**src/rtl/cpu_bus_controller_pkg.sv**
```systemverilog
// Address map, target/state enums and helpers shared by the CPU bus controller
// and its address decoder.
package bus_pkg;

    typedef enum logic [1:0] {
        TGT_RAM  = 2'd0,
        TGT_PPU  = 2'd1,
        TGT_IO   = 2'd2,
        TGT_CART = 2'd3
    } target_e;

    typedef enum logic [1:0] {
        ST_IDLE     = 2'd0,
        ST_RAM_WAIT = 2'd1,
        ST_EXT_WAIT = 2'd2,
        ST_HOLD     = 2'd3
    } state_e;

    // Inclusive upper bounds of each decode window; anything above IO is cartridge.
    localparam logic [15:0] RAM_LAST      = 16'h1FFF;
    localparam logic [15:0] PPU_LAST      = 16'h3FFF;
    localparam logic [15:0] IO_LAST       = 16'h401F;
    localparam logic [15:0] PPU_FOLD_MASK = 16'h2007;

    localparam logic [1:0] SEL_PPU  = 2'd0;
    localparam logic [1:0] SEL_IO   = 2'd1;
    localparam logic [1:0] SEL_CART = 2'd2;

    function automatic logic [1:0] ext_sel_of(input target_e t);
        case (t)
            TGT_PPU: return SEL_PPU;
            TGT_IO:  return SEL_IO;
            default: return SEL_CART;
        endcase
    endfunction

endpackage

```
**src/rtl/cpu_bus_controller_if.sv**
```systemverilog
// Bus bundle between the controller (master) and the CPU core, work RAM and
// external target bus (slave side). Suffixes are from the controller's view.
interface cpu_bus_if #(
    parameter int RAM_ADDR_WIDTH = 11
) ();

    logic [15:0]               cpu_address_i;
    logic                      cpu_address_valid_i;
    logic                      cpu_write_i;
    logic [7:0]                cpu_data_i;
    logic [7:0]                cpu_data_o;
    logic                      cpu_data_valid_o;

    logic [RAM_ADDR_WIDTH-1:0] ram_address_o;
    logic                      ram_read_o;
    logic                      ram_write_o;
    logic [7:0]                ram_data_o;
    logic [7:0]                ram_data_i;

    logic [1:0]                ext_sel_o;
    logic                      ext_req_o;
    logic [15:0]               ext_address_o;
    logic                      ext_write_o;
    logic [7:0]                ext_data_o;
    logic [7:0]                ext_data_i;
    logic                      ext_ack_i;

    modport master (
        input  cpu_address_i, cpu_address_valid_i, cpu_write_i, cpu_data_i,
        output cpu_data_o, cpu_data_valid_o,
        output ram_address_o, ram_read_o, ram_write_o, ram_data_o,
        input  ram_data_i,
        output ext_sel_o, ext_req_o, ext_address_o, ext_write_o, ext_data_o,
        input  ext_data_i, ext_ack_i
    );

    modport slave (
        output cpu_address_i, cpu_address_valid_i, cpu_write_i, cpu_data_i,
        input  cpu_data_o, cpu_data_valid_o,
        input  ram_address_o, ram_read_o, ram_write_o, ram_data_o,
        output ram_data_i,
        input  ext_sel_o, ext_req_o, ext_address_o, ext_write_o, ext_data_o,
        output ext_data_i, ext_ack_i
    );

endinterface

```
**src/rtl/cpu_bus_controller_decoder.sv**
```systemverilog
// Combinational CPU address decode: target, work-RAM index and the external
// address with PPU registers folded onto their 8-byte window.
module cpu_bus_decoder
    import bus_pkg::*;
#(
    parameter int RAM_ADDR_WIDTH = 11
) (
    input  logic [15:0]               i_address,
    output target_e                   o_target,
    output logic [RAM_ADDR_WIDTH-1:0] o_ram_index,
    output logic [15:0]               o_ext_address
);

    always_comb begin
        // NOTE: every output gets a default first so no path through the if-chain infers a latch.
        o_target      = TGT_CART;
        o_ext_address = i_address;
        if (i_address <= RAM_LAST) begin
            o_target = TGT_RAM;
        end else if (i_address <= PPU_LAST) begin
            o_target      = TGT_PPU;
            o_ext_address = i_address & PPU_FOLD_MASK;
        end else if (i_address <= IO_LAST) begin
            o_target = TGT_IO;
        end
    end

    assign o_ram_index = i_address[RAM_ADDR_WIDTH-1:0];

endmodule

```
**src/rtl/cpu_bus_controller.sv**
```systemverilog
// CPU bus controller: routes each CPU access to work RAM or the shared external
// req/ack bus, then holds the result until the CPU changes its request.
module cpu_bus_controller
    import bus_pkg::*;
#(
    parameter int TIMEOUT_CYCLES = 64,
    parameter int RAM_ADDR_WIDTH = 11
) (
    input  logic      clock_i,
    input  logic      reset_ni,
    cpu_bus_if.master bus
);

    localparam int                 CNT_W    = $clog2(TIMEOUT_CYCLES);
    localparam logic [CNT_W-1:0]   CNT_LAST = CNT_W'(TIMEOUT_CYCLES - 1);

    target_e                   w_target;
    logic [RAM_ADDR_WIDTH-1:0] w_ram_index;
    logic [15:0]               w_ext_address;
    logic                      w_leave_hold;

    state_e                    r_state;
    logic [15:0]               r_addr;
    logic                      r_write;
    logic [7:0]                r_cpu_data;
    logic                      r_valid;
    logic [7:0]                r_open_bus;
    logic [RAM_ADDR_WIDTH-1:0] r_ram_address;
    logic                      r_ram_read;
    logic                      r_ram_write;
    logic [7:0]                r_ram_data;
    logic [1:0]                r_ext_sel;
    logic                      r_ext_req;
    logic [15:0]               r_ext_address;
    logic                      r_ext_write;
    logic [7:0]                r_ext_data;
    logic [CNT_W-1:0]          r_count;

    cpu_bus_decoder #(
        .RAM_ADDR_WIDTH (RAM_ADDR_WIDTH)
    ) u_decoder (
        .i_address     (bus.cpu_address_i),
        .o_target      (w_target),
        .o_ram_index   (w_ram_index),
        .o_ext_address (w_ext_address)
    );

    // Any change to the CPU's request ends the hold; an unchanged one is never re-issued.
    assign w_leave_hold = !bus.cpu_address_valid_i
                        || (bus.cpu_address_i != r_addr)
                        || (bus.cpu_write_i != r_write);

    always_ff @(posedge clock_i or negedge reset_ni) begin
        if (!reset_ni) begin
            r_state       <= ST_IDLE;
            r_addr        <= '0;
            r_write       <= 1'b0;
            r_cpu_data    <= '0;
            r_valid       <= 1'b0;
            r_open_bus    <= '0;
            r_ram_address <= '0;
            r_ram_read    <= 1'b0;
            r_ram_write   <= 1'b0;
            r_ram_data    <= '0;
            r_ext_sel     <= '0;
            r_ext_req     <= 1'b0;
            r_ext_address <= '0;
            r_ext_write   <= 1'b0;
            r_ext_data    <= '0;
            r_count       <= '0;
        end else begin
            // NOTE: state uses non-blocking assignments so every register samples pre-edge values.
            r_ram_read  <= 1'b0;
            r_ram_write <= 1'b0;
            unique case (r_state)
                ST_IDLE: begin
                    if (bus.cpu_address_valid_i) begin
                        r_addr  <= bus.cpu_address_i;
                        r_write <= bus.cpu_write_i;
                        if (w_target == TGT_RAM) begin
                            r_ram_address <= w_ram_index;
                            if (bus.cpu_write_i) begin
                                r_ram_write <= 1'b1;
                                r_ram_data  <= bus.cpu_data_i;
                                r_state     <= ST_HOLD;
                            end else begin
                                r_ram_read <= 1'b1;
                                r_state    <= ST_RAM_WAIT;
                            end
                        end else begin
                            r_ext_req     <= 1'b1;
                            r_ext_sel     <= ext_sel_of(w_target);
                            r_ext_address <= w_ext_address;
                            r_ext_write   <= bus.cpu_write_i;
                            r_ext_data    <= bus.cpu_data_i;
                            r_count       <= '0;
                            r_state       <= ST_EXT_WAIT;
                        end
                    end
                end
                ST_RAM_WAIT: begin
                    r_cpu_data <= bus.ram_data_i;
                    r_open_bus <= bus.ram_data_i;
                    r_state    <= ST_HOLD;
                end
                ST_EXT_WAIT: begin
                    // Ack is tested first so it wins over a timeout on the same edge.
                    if (bus.ext_ack_i) begin
                        r_ext_req <= 1'b0;
                        if (!r_write) begin
                            r_cpu_data <= bus.ext_data_i;
                            r_open_bus <= bus.ext_data_i;
                        end
                        r_state <= ST_HOLD;
                    end else if (r_count == CNT_LAST) begin
                        r_ext_req <= 1'b0;
                        if (!r_write) begin
                            r_cpu_data <= r_open_bus;
                        end
                        r_state <= ST_HOLD;
                    end else begin
                        r_count <= r_count + 1'b1;
                    end
                end
                ST_HOLD: begin
                    if (w_leave_hold) begin
                        r_valid <= 1'b0;
                        r_state <= ST_IDLE;
                    end else begin
                        r_valid <= 1'b1;
                    end
                end
                default: r_state <= ST_IDLE;
            endcase
        end
    end

    assign bus.cpu_data_o       = r_cpu_data;
    assign bus.cpu_data_valid_o = r_valid;
    assign bus.ram_address_o    = r_ram_address;
    assign bus.ram_read_o       = r_ram_read;
    assign bus.ram_write_o      = r_ram_write;
    assign bus.ram_data_o       = r_ram_data;
    assign bus.ext_sel_o        = r_ext_sel;
    assign bus.ext_req_o        = r_ext_req;
    assign bus.ext_address_o    = r_ext_address;
    assign bus.ext_write_o      = r_ext_write;
    assign bus.ext_data_o       = r_ext_data;

endmodule

```
**src/flat_wrapper.sv**
```systemverilog
// flat-port wrapper written by rule: the top's interface ports become plain ports
module cpu_bus_controller_flat import bus_pkg::*;
#(
    parameter int TIMEOUT_CYCLES = 64,
    parameter int RAM_ADDR_WIDTH = 11
)
  (clock_i, reset_ni, bus_cpu_address_i, bus_cpu_address_valid_i, bus_cpu_write_i, bus_cpu_data_i, bus_cpu_data_o, bus_cpu_data_valid_o, bus_ram_address_o, bus_ram_read_o, bus_ram_write_o, bus_ram_data_o, bus_ram_data_i, bus_ext_sel_o, bus_ext_req_o, bus_ext_address_o, bus_ext_write_o, bus_ext_data_o, bus_ext_data_i, bus_ext_ack_i);
  cpu_bus_if #(.RAM_ADDR_WIDTH(RAM_ADDR_WIDTH)) bus_i ();
  input  logic clock_i;
  input  logic reset_ni;
  input wire logic [$bits(bus_i.cpu_address_i)-1:0] bus_cpu_address_i;
  input wire logic [$bits(bus_i.cpu_address_valid_i)-1:0] bus_cpu_address_valid_i;
  input wire logic [$bits(bus_i.cpu_write_i)-1:0] bus_cpu_write_i;
  input wire logic [$bits(bus_i.cpu_data_i)-1:0] bus_cpu_data_i;
  output wire logic [$bits(bus_i.cpu_data_o)-1:0] bus_cpu_data_o;
  output wire logic [$bits(bus_i.cpu_data_valid_o)-1:0] bus_cpu_data_valid_o;
  output wire logic [$bits(bus_i.ram_address_o)-1:0] bus_ram_address_o;
  output wire logic [$bits(bus_i.ram_read_o)-1:0] bus_ram_read_o;
  output wire logic [$bits(bus_i.ram_write_o)-1:0] bus_ram_write_o;
  output wire logic [$bits(bus_i.ram_data_o)-1:0] bus_ram_data_o;
  input wire logic [$bits(bus_i.ram_data_i)-1:0] bus_ram_data_i;
  output wire logic [$bits(bus_i.ext_sel_o)-1:0] bus_ext_sel_o;
  output wire logic [$bits(bus_i.ext_req_o)-1:0] bus_ext_req_o;
  output wire logic [$bits(bus_i.ext_address_o)-1:0] bus_ext_address_o;
  output wire logic [$bits(bus_i.ext_write_o)-1:0] bus_ext_write_o;
  output wire logic [$bits(bus_i.ext_data_o)-1:0] bus_ext_data_o;
  input wire logic [$bits(bus_i.ext_data_i)-1:0] bus_ext_data_i;
  input wire logic [$bits(bus_i.ext_ack_i)-1:0] bus_ext_ack_i;
  assign bus_i.cpu_address_i = bus_cpu_address_i;
  assign bus_i.cpu_address_valid_i = bus_cpu_address_valid_i;
  assign bus_i.cpu_write_i = bus_cpu_write_i;
  assign bus_i.cpu_data_i = bus_cpu_data_i;
  assign bus_cpu_data_o = bus_i.cpu_data_o;
  assign bus_cpu_data_valid_o = bus_i.cpu_data_valid_o;
  assign bus_ram_address_o = bus_i.ram_address_o;
  assign bus_ram_read_o = bus_i.ram_read_o;
  assign bus_ram_write_o = bus_i.ram_write_o;
  assign bus_ram_data_o = bus_i.ram_data_o;
  assign bus_i.ram_data_i = bus_ram_data_i;
  assign bus_ext_sel_o = bus_i.ext_sel_o;
  assign bus_ext_req_o = bus_i.ext_req_o;
  assign bus_ext_address_o = bus_i.ext_address_o;
  assign bus_ext_write_o = bus_i.ext_write_o;
  assign bus_ext_data_o = bus_i.ext_data_o;
  assign bus_i.ext_data_i = bus_ext_data_i;
  assign bus_i.ext_ack_i = bus_ext_ack_i;
  cpu_bus_controller #(.TIMEOUT_CYCLES(TIMEOUT_CYCLES), .RAM_ADDR_WIDTH(RAM_ADDR_WIDTH)) u_core (.clock_i(clock_i), .reset_ni(reset_ni), .bus(bus_i));
endmodule
```
**config.mk**
```make
export PLATFORM = ihp-sg13g2
export DESIGN_NAME = cpu_bus_controller_flat
export DESIGN_NICKNAME = d
export VERILOG_FILES = /design/src/rtl/cpu_bus_controller_pkg.sv /design/src/rtl/cpu_bus_controller_if.sv /design/src/rtl/cpu_bus_controller_decoder.sv /design/src/rtl/cpu_bus_controller.sv /design/src/flat_wrapper.sv
export SDC_FILE = /design/constraint.sdc
export NUM_CORES = 1
export LEC_CHECK = 0
export BUFFER_PORTS_ARGS = -buffer_cell sg13g2_buf_2
export CAP_MARGIN = 20
export CORE_MARGIN = 22
export CORE_UTILIZATION = 54
export DETAILED_ROUTE_END_ITERATION = 8
export GPL_TIMING_DRIVEN = 0
export HOLD_SLACK_MARGIN = 0.08
export MAX_ROUTING_LAYER = Metal4
export PLACE_DENSITY = 0.82
export SLEW_MARGIN = 20
export SYNTH_ARGS = -nofsm -noshare
export SYNTH_HDL_FRONTEND = slang
export SYNTH_SLANG_ARGS = --single-unit
export TNS_END_PERCENT = 1
```
**constraint.sdc**
```tcl
create_clock -name clock_i -period 1.4 [get_ports clock_i]
set_input_delay 0 -clock clock_i [delete_from_list [all_inputs] [get_ports clock_i]]
set_output_delay 0 -clock clock_i [all_outputs]
set_load 0.05 [all_outputs]
```
==> flow_summary.toml, run 1 <==
[place]
gp_congestion = 0.672
place_inst = 516
port_buffers = 101
hpwl_um = 12500
placed_area_um2 = 8650

[timing]
min_period_ns = 1.31
fin_setup_tns_ns = 0
fin_worst_skew_ns = 0.00363
setup_viol = 0
final_max_slew_viol_count = 0
relSlewSlack = 0.891
timing_worst_slew_pin_value_ns = 0.274
drv_fanout = 1
grt_setup_unrepaired = "false"
hold_viol = 0
max_freq_mhz = 763
finalCritPeriodShare = 0.936

[route]
wl_metal3_um = 7180
wl_metal4_um = 648
via_per_inst = 6.07
drt_wl_total_um = 17200
remaining_drc_errors = 0
first_pass_iters = 4
wl_per_cell_um = 29.2
drt-metal2-wl_um = 9330
vias = 3565
ant_nets = 0
drtIter0Drc = 159

[layout]
final_cells = 587
layout.cell_area.non_filler_um2 = 9920
drive_gt1_frac = 0.242
final_cell_mix = "buf_2, dfrbpq_1, o21ai_1"
fillCellCount = 572
final_nets = 629
n_antenna_cell = 0
area_growth_pct = 32.3
layout_commonest_cell = "buf_2"

[floorplan]
taps = 0
fp.dieW_um = 162
core-area_um2 = 13800
die_y_um = 162
die-area_um2 = 26200
initial_core_util = 0.544
io-pin-count = 103
rows = 31

[clocking]
clock_sinks = 91
h-tree-depth = 4
cts_root_buf = "buf_4"
cts_tree = "built"
cts_buffers = 17
clock_path_buffers = 2
insertion_delay_ns = 0.34
clk_pin_slew_worst_paths_ns = 0.04

[setup_path]
cp_common_cell = "buf_2"
critPathLaunchType = "flip-flop"
crit_buf_inv = 6
arrival_ns = 1.53
crit_path_top_delay_cell = "dfrbpq_1"
worstPathRequired_ns = 1.62
critPathMaxStageDelay_ns = 0.18
cp_top_family = "buffers and inverters"
critPathCaptureType = "flip-flop"
criticalPathCategory = "flip-flop to flip-flop"
worstPathMaxFanout = 8
path_cells = "buf_2 -> buf_4 -> nand2b_2 -> buf_2 -> buf_2 -> buf_1 -> buf_4 -> o21ai_1 -> mux2_1"

[logic_synthesis]
synthSimpleGateAreaFrac = 0.121
avgSynthCellArea_um2 = 19.6
yosys_warnings = 1
synth_seq_cells = 91
synth_comb_area_leader = "simple AND/OR/NAND/NOR gates"
synth_cells = 383
syn_nets = 428
synth_xor_area_frac = 0.0329
yosys.cell_types.count = 27
synth_mux_area_frac = 0.111
synth_area_um2 = 7500
synth_compound_area_frac = 0.103
yosysSeqAreaShare = 0.594

[pwr]
totalPowerFinal_uw = 10800
p_per_area_nw_per_um2 = 1090
leakage_uw = 0.327
vdd_drop_max_v = 0.0119

[global_route]
grt_pass1_wl_um = 26700
track_usage = 0.125
grt_pass1_vias = 3831
grt_max_degree = 17
antenna_found_initial = 0
grt-ovfl-total = 0

[hold_path]
hold_class = "input pin to async pin"

[flow_run]
drv_cap = 0

[status]
status = "complete, but fails checks"
violations = "max-fanout violations"
state kept, by name, summed over array words and instances, names as in the netlist:
| register | count |
|---|---|
| u_core.bus.ext_address_o | 16 |
| u_core.r_addr | 16 |
| u_core.bus.ram_address_o | 11 |
| u_core.bus.cpu_data_o | 8 |
| u_core.bus.ext_data_o | 8 |
| u_core.bus.ram_data_o | 8 |
| u_core.r_open_bus | 8 |
| u_core.r_count | 6 |
| u_core.bus.ext_sel_o | 2 |
| u_core.r_state | 2 |
| u_core.bus.cpu_data_valid_o | 1 |
| u_core.bus.ext_req_o | 1 |
| u_core.bus.ext_write_o | 1 |
| u_core.bus.ram_read_o | 1 |
| u_core.bus.ram_write_o | 1 |
| u_core.r_write | 1 |
synth_stat cells:
| master | count | area share |
|---|---|---|
| a21oi_2 | 1 | 0.0019 |
| o21ai_1 | 52 | 0.063 |
| a21o_1 | 6 | 0.010 |
| or3_2 | 1 | 0.0019 |
| buf_1 | 11 | 0.011 |
| dfrbpq_1 | 91 | 0.59 |
| a22oi_1 | 5 | 0.0072 |
| nor4_1 | 11 | 0.016 |
| or3_1 | 3 | 0.0051 |
| buf_2 | 5 | 0.0060 |
| xor2_1 | 17 | 0.033 |
| mux2_1 | 46 | 0.11 |
| nor2_2 | 2 | 0.0029 |
| nand2b_1 | 5 | 0.0060 |
| inv_1 | 26 | 0.019 |
| a221oi_1 | 1 | 0.0019 |
| nand2_1 | 44 | 0.043 |
| a21oi_1 | 16 | 0.019 |
| nand4_1 | 2 | 0.0029 |
| nor2b_1 | 4 | 0.0048 |
| nor2_1 | 10 | 0.0097 |
| nand3_1 | 9 | 0.011 |
| nor3_1 | 2 | 0.0024 |
| and2_1 | 10 | 0.012 |
| buf_4 | 1 | 0.0019 |
| and4_1 | 1 | 0.0019 |
| or2_2 | 1 | 0.0015 |
routing by layer:
layer / share of wire / track usage / vias to the layer above
Metal1: - / - / 1800
Metal2: 0.54 / 0.240 / 1671
Metal3: 0.42 / 0.130 / 94
Metal4: 0.038 / 0.00279 / 0
Metal5: 0 / - / -
worst reg2reg max path, stage by stage, from the launching register on:
cell,delay [ns]
dfrbpq_1,0.18
buf_2,0.08
buf_4,0.11
nand2b_2,0.11
buf_2,0.10
buf_2,0.13
buf_1,0.14
buf_4,0.14
o21ai_1,0.08
mux2_1,0.13
report_power, final:
group	total, uW	switching, uW	internal, uW
sequential	5510	418	5090
clock	1530	657	873
combinational	3800	2310	1490
total	10800	3390	7450
cell families after synthesis:
family          Yosys count
compound gates           81
xor+xnor                 17
buf+inv                  43
mux                      46
simple gates            105
flops                    91
through the flow:
| stage | setup WS (ns) | hold WS [ns] | utilization |
|---|---|---|---|
| final | 0.0901 | 0.157 | 0.720 |
| after global routing | 0.00578 | 0.192 | 0.720 |
| after CTS | 0.00393 | 0.143 | 0.715 |
| after detailed placement | -0.276 | 0.191 | 0.628 |
| after global placement | 0.0480 | 0.176 | 0.611 |
| after floorplan | 0.325 | 0.0559 | - |
final timing paths:
check	slack (ns)	depth (start not counted)	start	to
hold reg to reg	0.29	2	u_core.bus.ram_address_o[6]	u_core.bus.ram_address_o[6]
setup / recovery	0.09	9	u_core.r_state[0]	u_core.r_open_bus[4]
max in group asynchronous	0.84	4	reset_ni	u_core.bus.cpu_data_o[3]
min in group clock_i	0.18	5	bus_ext_ack_i	u_core.bus.cpu_data_o[1]
hold / removal	0.16	3	reset_ni	u_core.r_addr[8]
setup reg to reg	0.09	9	u_core.r_state[0]	u_core.r_open_bus[4]
repair_timing:
action	4_1_cts	5_1_grt
hold endpoints to repair	84	0
setup endpoints to repair	26	33
hold buffers	44	0
pin swaps	2	3
gates resized for setup	12	8
setup buffers	3	2
layout make-up:
type                       instances  area, um2  area share
sequential                        91       4460       0.449
timing repair buffer             182       1980       0.200
clock buffer                      17        392      0.0395
multi-input combinational        249       2780       0.280
buffer                            17        142      0.0143
inverter                          26        142      0.0143
clock inverter                     5       27.2     0.00274
(Power assumes the default switching activity.)
==> inputs of run 2 (changes only) <==
Settings changed: CORE_ASPECT_RATIO set to 1.4, RECOVER_POWER set to 100.
==> flow_summary.toml, run 2 (synthesized netlist as in run 1, its figures left out) <==
[setup_path]
critPathMaxStageDelay_ns = 0.17
regToRegStartpoint = "u_core.r_state[0]"
worstPathRequired_ns = 1.62
cp_top_family = "buffers and inverters"
crit_start = "u_core.r_state[0]"
crit_buf_inv = 6
path_cells = "buf_2 -> buf_2 -> nor2_2 -> and2_1 -> buf_4 -> buf_4 -> nand3_1 -> buf_1 -> buf_4 -> mux2_1"
critPathCaptureType = "flip-flop"
criticalPathCategory = "flip-flop to flip-flop"
worstPathMaxFanout = 8
crit_path_top_delay_cell = "dfrbpq_1"
arrival_ns = 1.56
critPathLaunchType = "flip-flop"
cp_common_cell = "buf_4"

[pwr]
leakage_uw = 0.310
p_per_area_nw_per_um2 = 1090
totalPowerFinal_uw = 10600
vdd_drop_max_v = 0.0135

[global_route]
grt_pass1_wl_um = 26600
antenna_found_initial = 0
track_usage = 0.129
grt-ovfl-total = 0
grt_pass1_vias = 3679
grt_max_degree = 17

[clocking]
clk_pin_slew_worst_paths_ns = 0.04
cts_tree = "built"
insertion_delay_ns = 0.34
cts_buffers = 17
clock_sinks = 91
h-tree-depth = 4
clock_path_buffers = 2
cts_root_buf = "buf_4"

[layout]
seq_area_um2 = 4460
final_nets = 625
final_cell_mix = "buf_1, dfrbpq_1, buf_2"
area_growth_pct = 30.0
layout.cell_area.non_filler_um2 = 9750
n_antenna_cell = 0
drive_gt1_frac = 0.146
final_core_util = 0.721
final_cells = 583
layout_commonest_cell = "buf_1"
fillCellCount = 598
multiInputGateArea_um2 = 2770

[status]
status = "complete, but fails checks"
violations = "max-fanout violations"

[hold_path]
min_from = "bus_ext_ack_i"
hold_class = "input pin to flip-flop"

[timing]
drv_fanout = 1
relSlewSlack = 0.888
fin_worst_skew_ns = 0.00708
finalCritPeriodShare = 0.953
min_period_ns = 1.33
hold_viol = 0
max_freq_mhz = 750
timing_worst_slew_pin_value_ns = 0.282
final_max_slew_viol_count = 0
grt_setup_unrepaired = "true"
setup_viol = 0

[route]
first_pass_iters = 4
ant_nets = 0
drt_wl_total_um = 17600
via_per_inst = 6.25
drtIter0Drc = 170
vias = 3645
wl_per_cell_um = 30.2
remaining_drc_errors = 0

[place]
place_inst = 515
gp_congestion = 0.661
hpwl_um = 12900
placed_area_um2 = 8640
port_buffers = 101

[floorplan]
die_y_um = 183
io-pin-count = 103
core-area_um2 = 13500
taps = 0
die-area_um2 = 26300
rows = 36
fp.dieW_um = 144
initial_core_util = 0.555

[flow_run]
drv_cap = 0
-- run 2: cell types whose count changed in the layout (fill, tap and decap cells not counted) --
cell / previous run / this run
nor4_2: 1 / 0
buf_8: 18 / 16
nand2_2: 0 / 1
buf_1: 37 / 91
nor4_1: 10 / 11
dfrbpq_2: 0 / 1
dfrbpq_1: 91 / 90
buf_2: 109 / 53
nand2_1: 44 / 43
-- run 2: per-stage QoR --
stage | setup WS [ns] | TNS, ns | hold slack [ns]
after CTS | 0.0126 | 0 | 0.158
after detailed placement | -0.268 | -4.63 | 0.186
after floorplan | 0.325 | 0 | 0.0559
final | 0.0658 | 0 | 0.148
after global placement | 0.0510 | 0 | 0.182
after global routing | -0.00575 | -0.00635 | 0.176
-- run 2: layout make-up --
type,count,area share
clock buffer,17,0.0402
inverter,26,0.0145
buffer,17,0.0143
timing repair buffer,178,0.187
sequential,91,0.457
clock inverter,5,0.00279
multi-input combinational,249,0.284
-- run 2: path summary, 6_finish.rpt --
check	slack (ns)	to	cells past startpoint
max reg2reg	0.07	u_core.bus.ram_data_o[5]	10
min in group asynchronous	0.41	u_core.bus.ram_data_o[6]	3
max in group asynchronous	0.38	u_core.bus.ram_address_o[8]	5
max	0.07	u_core.bus.ram_data_o[5]	10
min	0.15	u_core.bus.cpu_data_o[3]	5
min reg2reg	0.29	u_core.bus.ext_address_o[8]	2
-- run 2: tightest hold or removal path: stages --
cell and delay (ns):
buf_1 0.13, and2_1 0.11, a21oi_1 0.04, o21ai_1 0.06, mux2_1 0.11
-- run 2: report_power, final --
part	internal (uW)	switching, uW
clock	873	650
combinational	1290	2310
sequential	5090	413
total	7250	3380
-- run 2: routing by layer --
layer,track usage,wire [um],vias to the layer above
Metal1,-,-,1785
Metal2,0.255,9670,1737
Metal3,0.129,7310,123
Metal4,0.000701,641,0
Metal5,-,0,-
-- run 2: what timing repair did --
action / 4_1_cts / 5_1_grt
pin swaps: 1 / 3
hold buffers: 44 / 0
endpoints found under the setup margin: 27 / 44
hold endpoints to repair: 92 / 0
resized for setup: 10 / 10
setup buffers: 1 / 1
==> inputs of run 3 (changes only) <==
Settings changed: CORE_UTILIZATION 54 to 49, PLACE_DENSITY 0.82 to 0.78.
Clock period 1.4 ns to 1.2 ns, I/O delays scaled along.
==> flow_summary.toml, run 3 (synthesized netlist as in run 1, its figures left out) <==
[status]
status = "complete, but fails checks"
violations = "max-fanout violations"

[clocking]
insertion_delay_ns = 0.30
cts_buffers = 17
cts_root_buf = "buf_8"
clock_sinks = 91
cts_tree = "built"
h-tree-depth = 4
clock_path_buffers = 2
clk_pin_slew_worst_paths_ns = 0.03

[layout]
fillCellCount = 683
drive_gt1_frac = 0.145
final_nets = 642
seq_area_um2 = 4460
area_growth_pct = 38.1
final_cell_mix = "buf_1, dfrbpq_1, o21ai_1"
final_cells = 600
final_core_util = 0.692
n_antenna_cell = 0
layout.cell_area.non_filler_um2 = 10400
layout_commonest_cell = "buf_1"
multiInputGateArea_um2 = 2780

[setup_path]
r2r_setup_slack_ns = 0.05
cp_top_family = "compound AO/OA/AOI/OAI gates"
worstPathMaxFanout = 8
critPathLaunchType = "flip-flop"
rr_worst_depth = 5
critPathMaxStageDelay_ns = 0.23
path_cells = "nand4_1 -> o21ai_1 -> a21oi_1 -> buf_4 -> mux2_1"
worstPathRequired_ns = 1.37
critPathCaptureType = "flip-flop"
reg2reg_to = "u_core.bus.cpu_data_o[0]"
criticalPathCategory = "flip-flop to flip-flop"
arrival_ns = 1.32
crit_buf_inv = 1
regToRegStartpoint = "u_core.r_count[1]"
crit_path_top_delay_cell = "dfrbpq_1"

[floorplan]
rows = 38
die_y_um = 190
core-area_um2 = 15000
io-pin-count = 103
taps = 0
initial_core_util = 0.501
fp.dieW_um = 149
die-area_um2 = 28300

[pwr]
p_sw_uw = 4160
leakage_uw = 0.375
internal_power_uw = 9590
p_per_area_nw_per_um2 = 1330
comb_power_share = 0.318
swShare = 0.303
clockPowerShare = 0.214
vdd_drop_max_v = 0.0151
seqPwrFrac = 0.469

[global_route]
track_usage = 0.124
grt_pass1_vias = 3799
grt_pass1_wl_um = 27800
grt_max_degree = 17
antenna_found_initial = 0
grt-ovfl-total = 0

[timing]
relSlewSlack = 0.888
holdWs_ns = 0.197
fin_worst_skew_ns = 0.00728
finalCritPeriodShare = 0.957
hold_viol = 0
setup_viol = 0
min_period_ns = 1.15
grt_setup_unrepaired = "false"
final_max_slew_viol_count = 0
max_freq_mhz = 871
timing_worst_slew_pin_value_ns = 0.280
fin_ws_ns = 0.0520
drv_fanout = 1

[place]
port_buffers = 101
place_ws_ns = -0.484
place_inst = 515
placed_area_um2 = 8640
gp_congestion = 0.673
hpwl_um = 13200

[route]
wl_per_cell_um = 30.5
vias = 3675
drt-metal2-wl_um = 10500
wl_metal3_um = 7140
via_per_inst = 6.13
remaining_drc_errors = 0
routed.top_layer = "Metal4"
drtIter0Drc = 214
drt_wl_total_um = 18300
wl_metal4_um = 696
ant_nets = 0
first_pass_iters = 4

[hold_path]
min_from = "bus_ext_ack_i"
hold_class = "input pin to flip-flop"
whs_path_depth = 5
whs_endpoint = "u_core.bus.cpu_data_o[4]"

[flow_run]
drv_cap = 0
==> run 3: changes by cell type in the layout (fill, tap and decap cells not counted), moves of 4 or more <==
| cell | previous run | this run |
|---|---|---|
| buf_1 | 91 | 107 |
| buf_16 | 0 | 16 |
| buf_2 | 53 | 43 |
| buf_4 | 8 | 12 |
| buf_8 | 16 | 7 |
==> run 3: per-layer routing <==
metal   vias up  track usage
Metal3      106        0.122
Metal1     1829            -
Metal2     1740        0.247
Metal4        0      0.00407
Metal5        -            -
==> run 3: worst max path at each step <==
stage,start,end,cells past startpoint
2_1_floorplan,u_core.r_count[1],u_core.bus.cpu_data_o[0],4
3_3_place_gp,reset_ni,u_core.bus.ram_data_o[4],1
3_5_place_dp,u_core.r_state[0],u_core.bus.ram_data_o[2],10
4_1_cts,u_core.r_count[0],u_core.bus.cpu_data_o[0],4
5_1_grt,u_core.r_count[1],u_core.r_count[3],5
6_report,u_core.r_count[1],u_core.bus.cpu_data_o[0],5
==> run 3: stage by stage <==
step | setup TNS [ns] | total power (uW)
after global routing | 0 | 14300
after detailed placement | -14.79 | 10600
after global placement | -13.89 | 10400
after CTS | -0.00119 | 13900
after floorplan | 0 | 9290
final | 0 | 13700
==> run 3: worst reg2reg max path: stages (launching register included) <==
cell	delay (ns)
dfrbpq_1	0.23
nand4_1	0.20
o21ai_1	0.21
a21oi_1	0.12
buf_4	0.13
mux2_1	0.14
==> run 3: cell type report <==
class | count | area share
Sequential cell | 91 | 0.430
Timing Repair Buffer | 197 | 0.199
Inverter | 26 | 0.0137
Buffer | 15 | 0.0135
Clock buffer | 17 | 0.0723
Multi-Input combinational cell | 249 | 0.268
Clock inverter | 5 | 0.00263
==> run 3: timing repair <==
item,CTS,global route
setup buffers,9,12
pin swaps,6,6
cloned,0,0
resized for setup,33,12
hold endpoints to repair,88,0
setup endpoints to repair,75,53
hold buffers,44,0
==> run 3: power by group through the flow <==
| stage | Combinational, uW | Clock (uW) | Sequential [uW] |
|---|---|---|---|
| 2_1_floorplan | 1660 | 0 | 7630 |
| 3_3_place_gp | 4000 | 0 | 6420 |
| 3_5_place_dp | 4170 | 0 | 6470 |
| 4_1_cts | 4450 | 2960 | 6450 |
| 5_1_grt | 4660 | 3060 | 6540 |
| 6_report | 4370 | 2940 | 6450 |
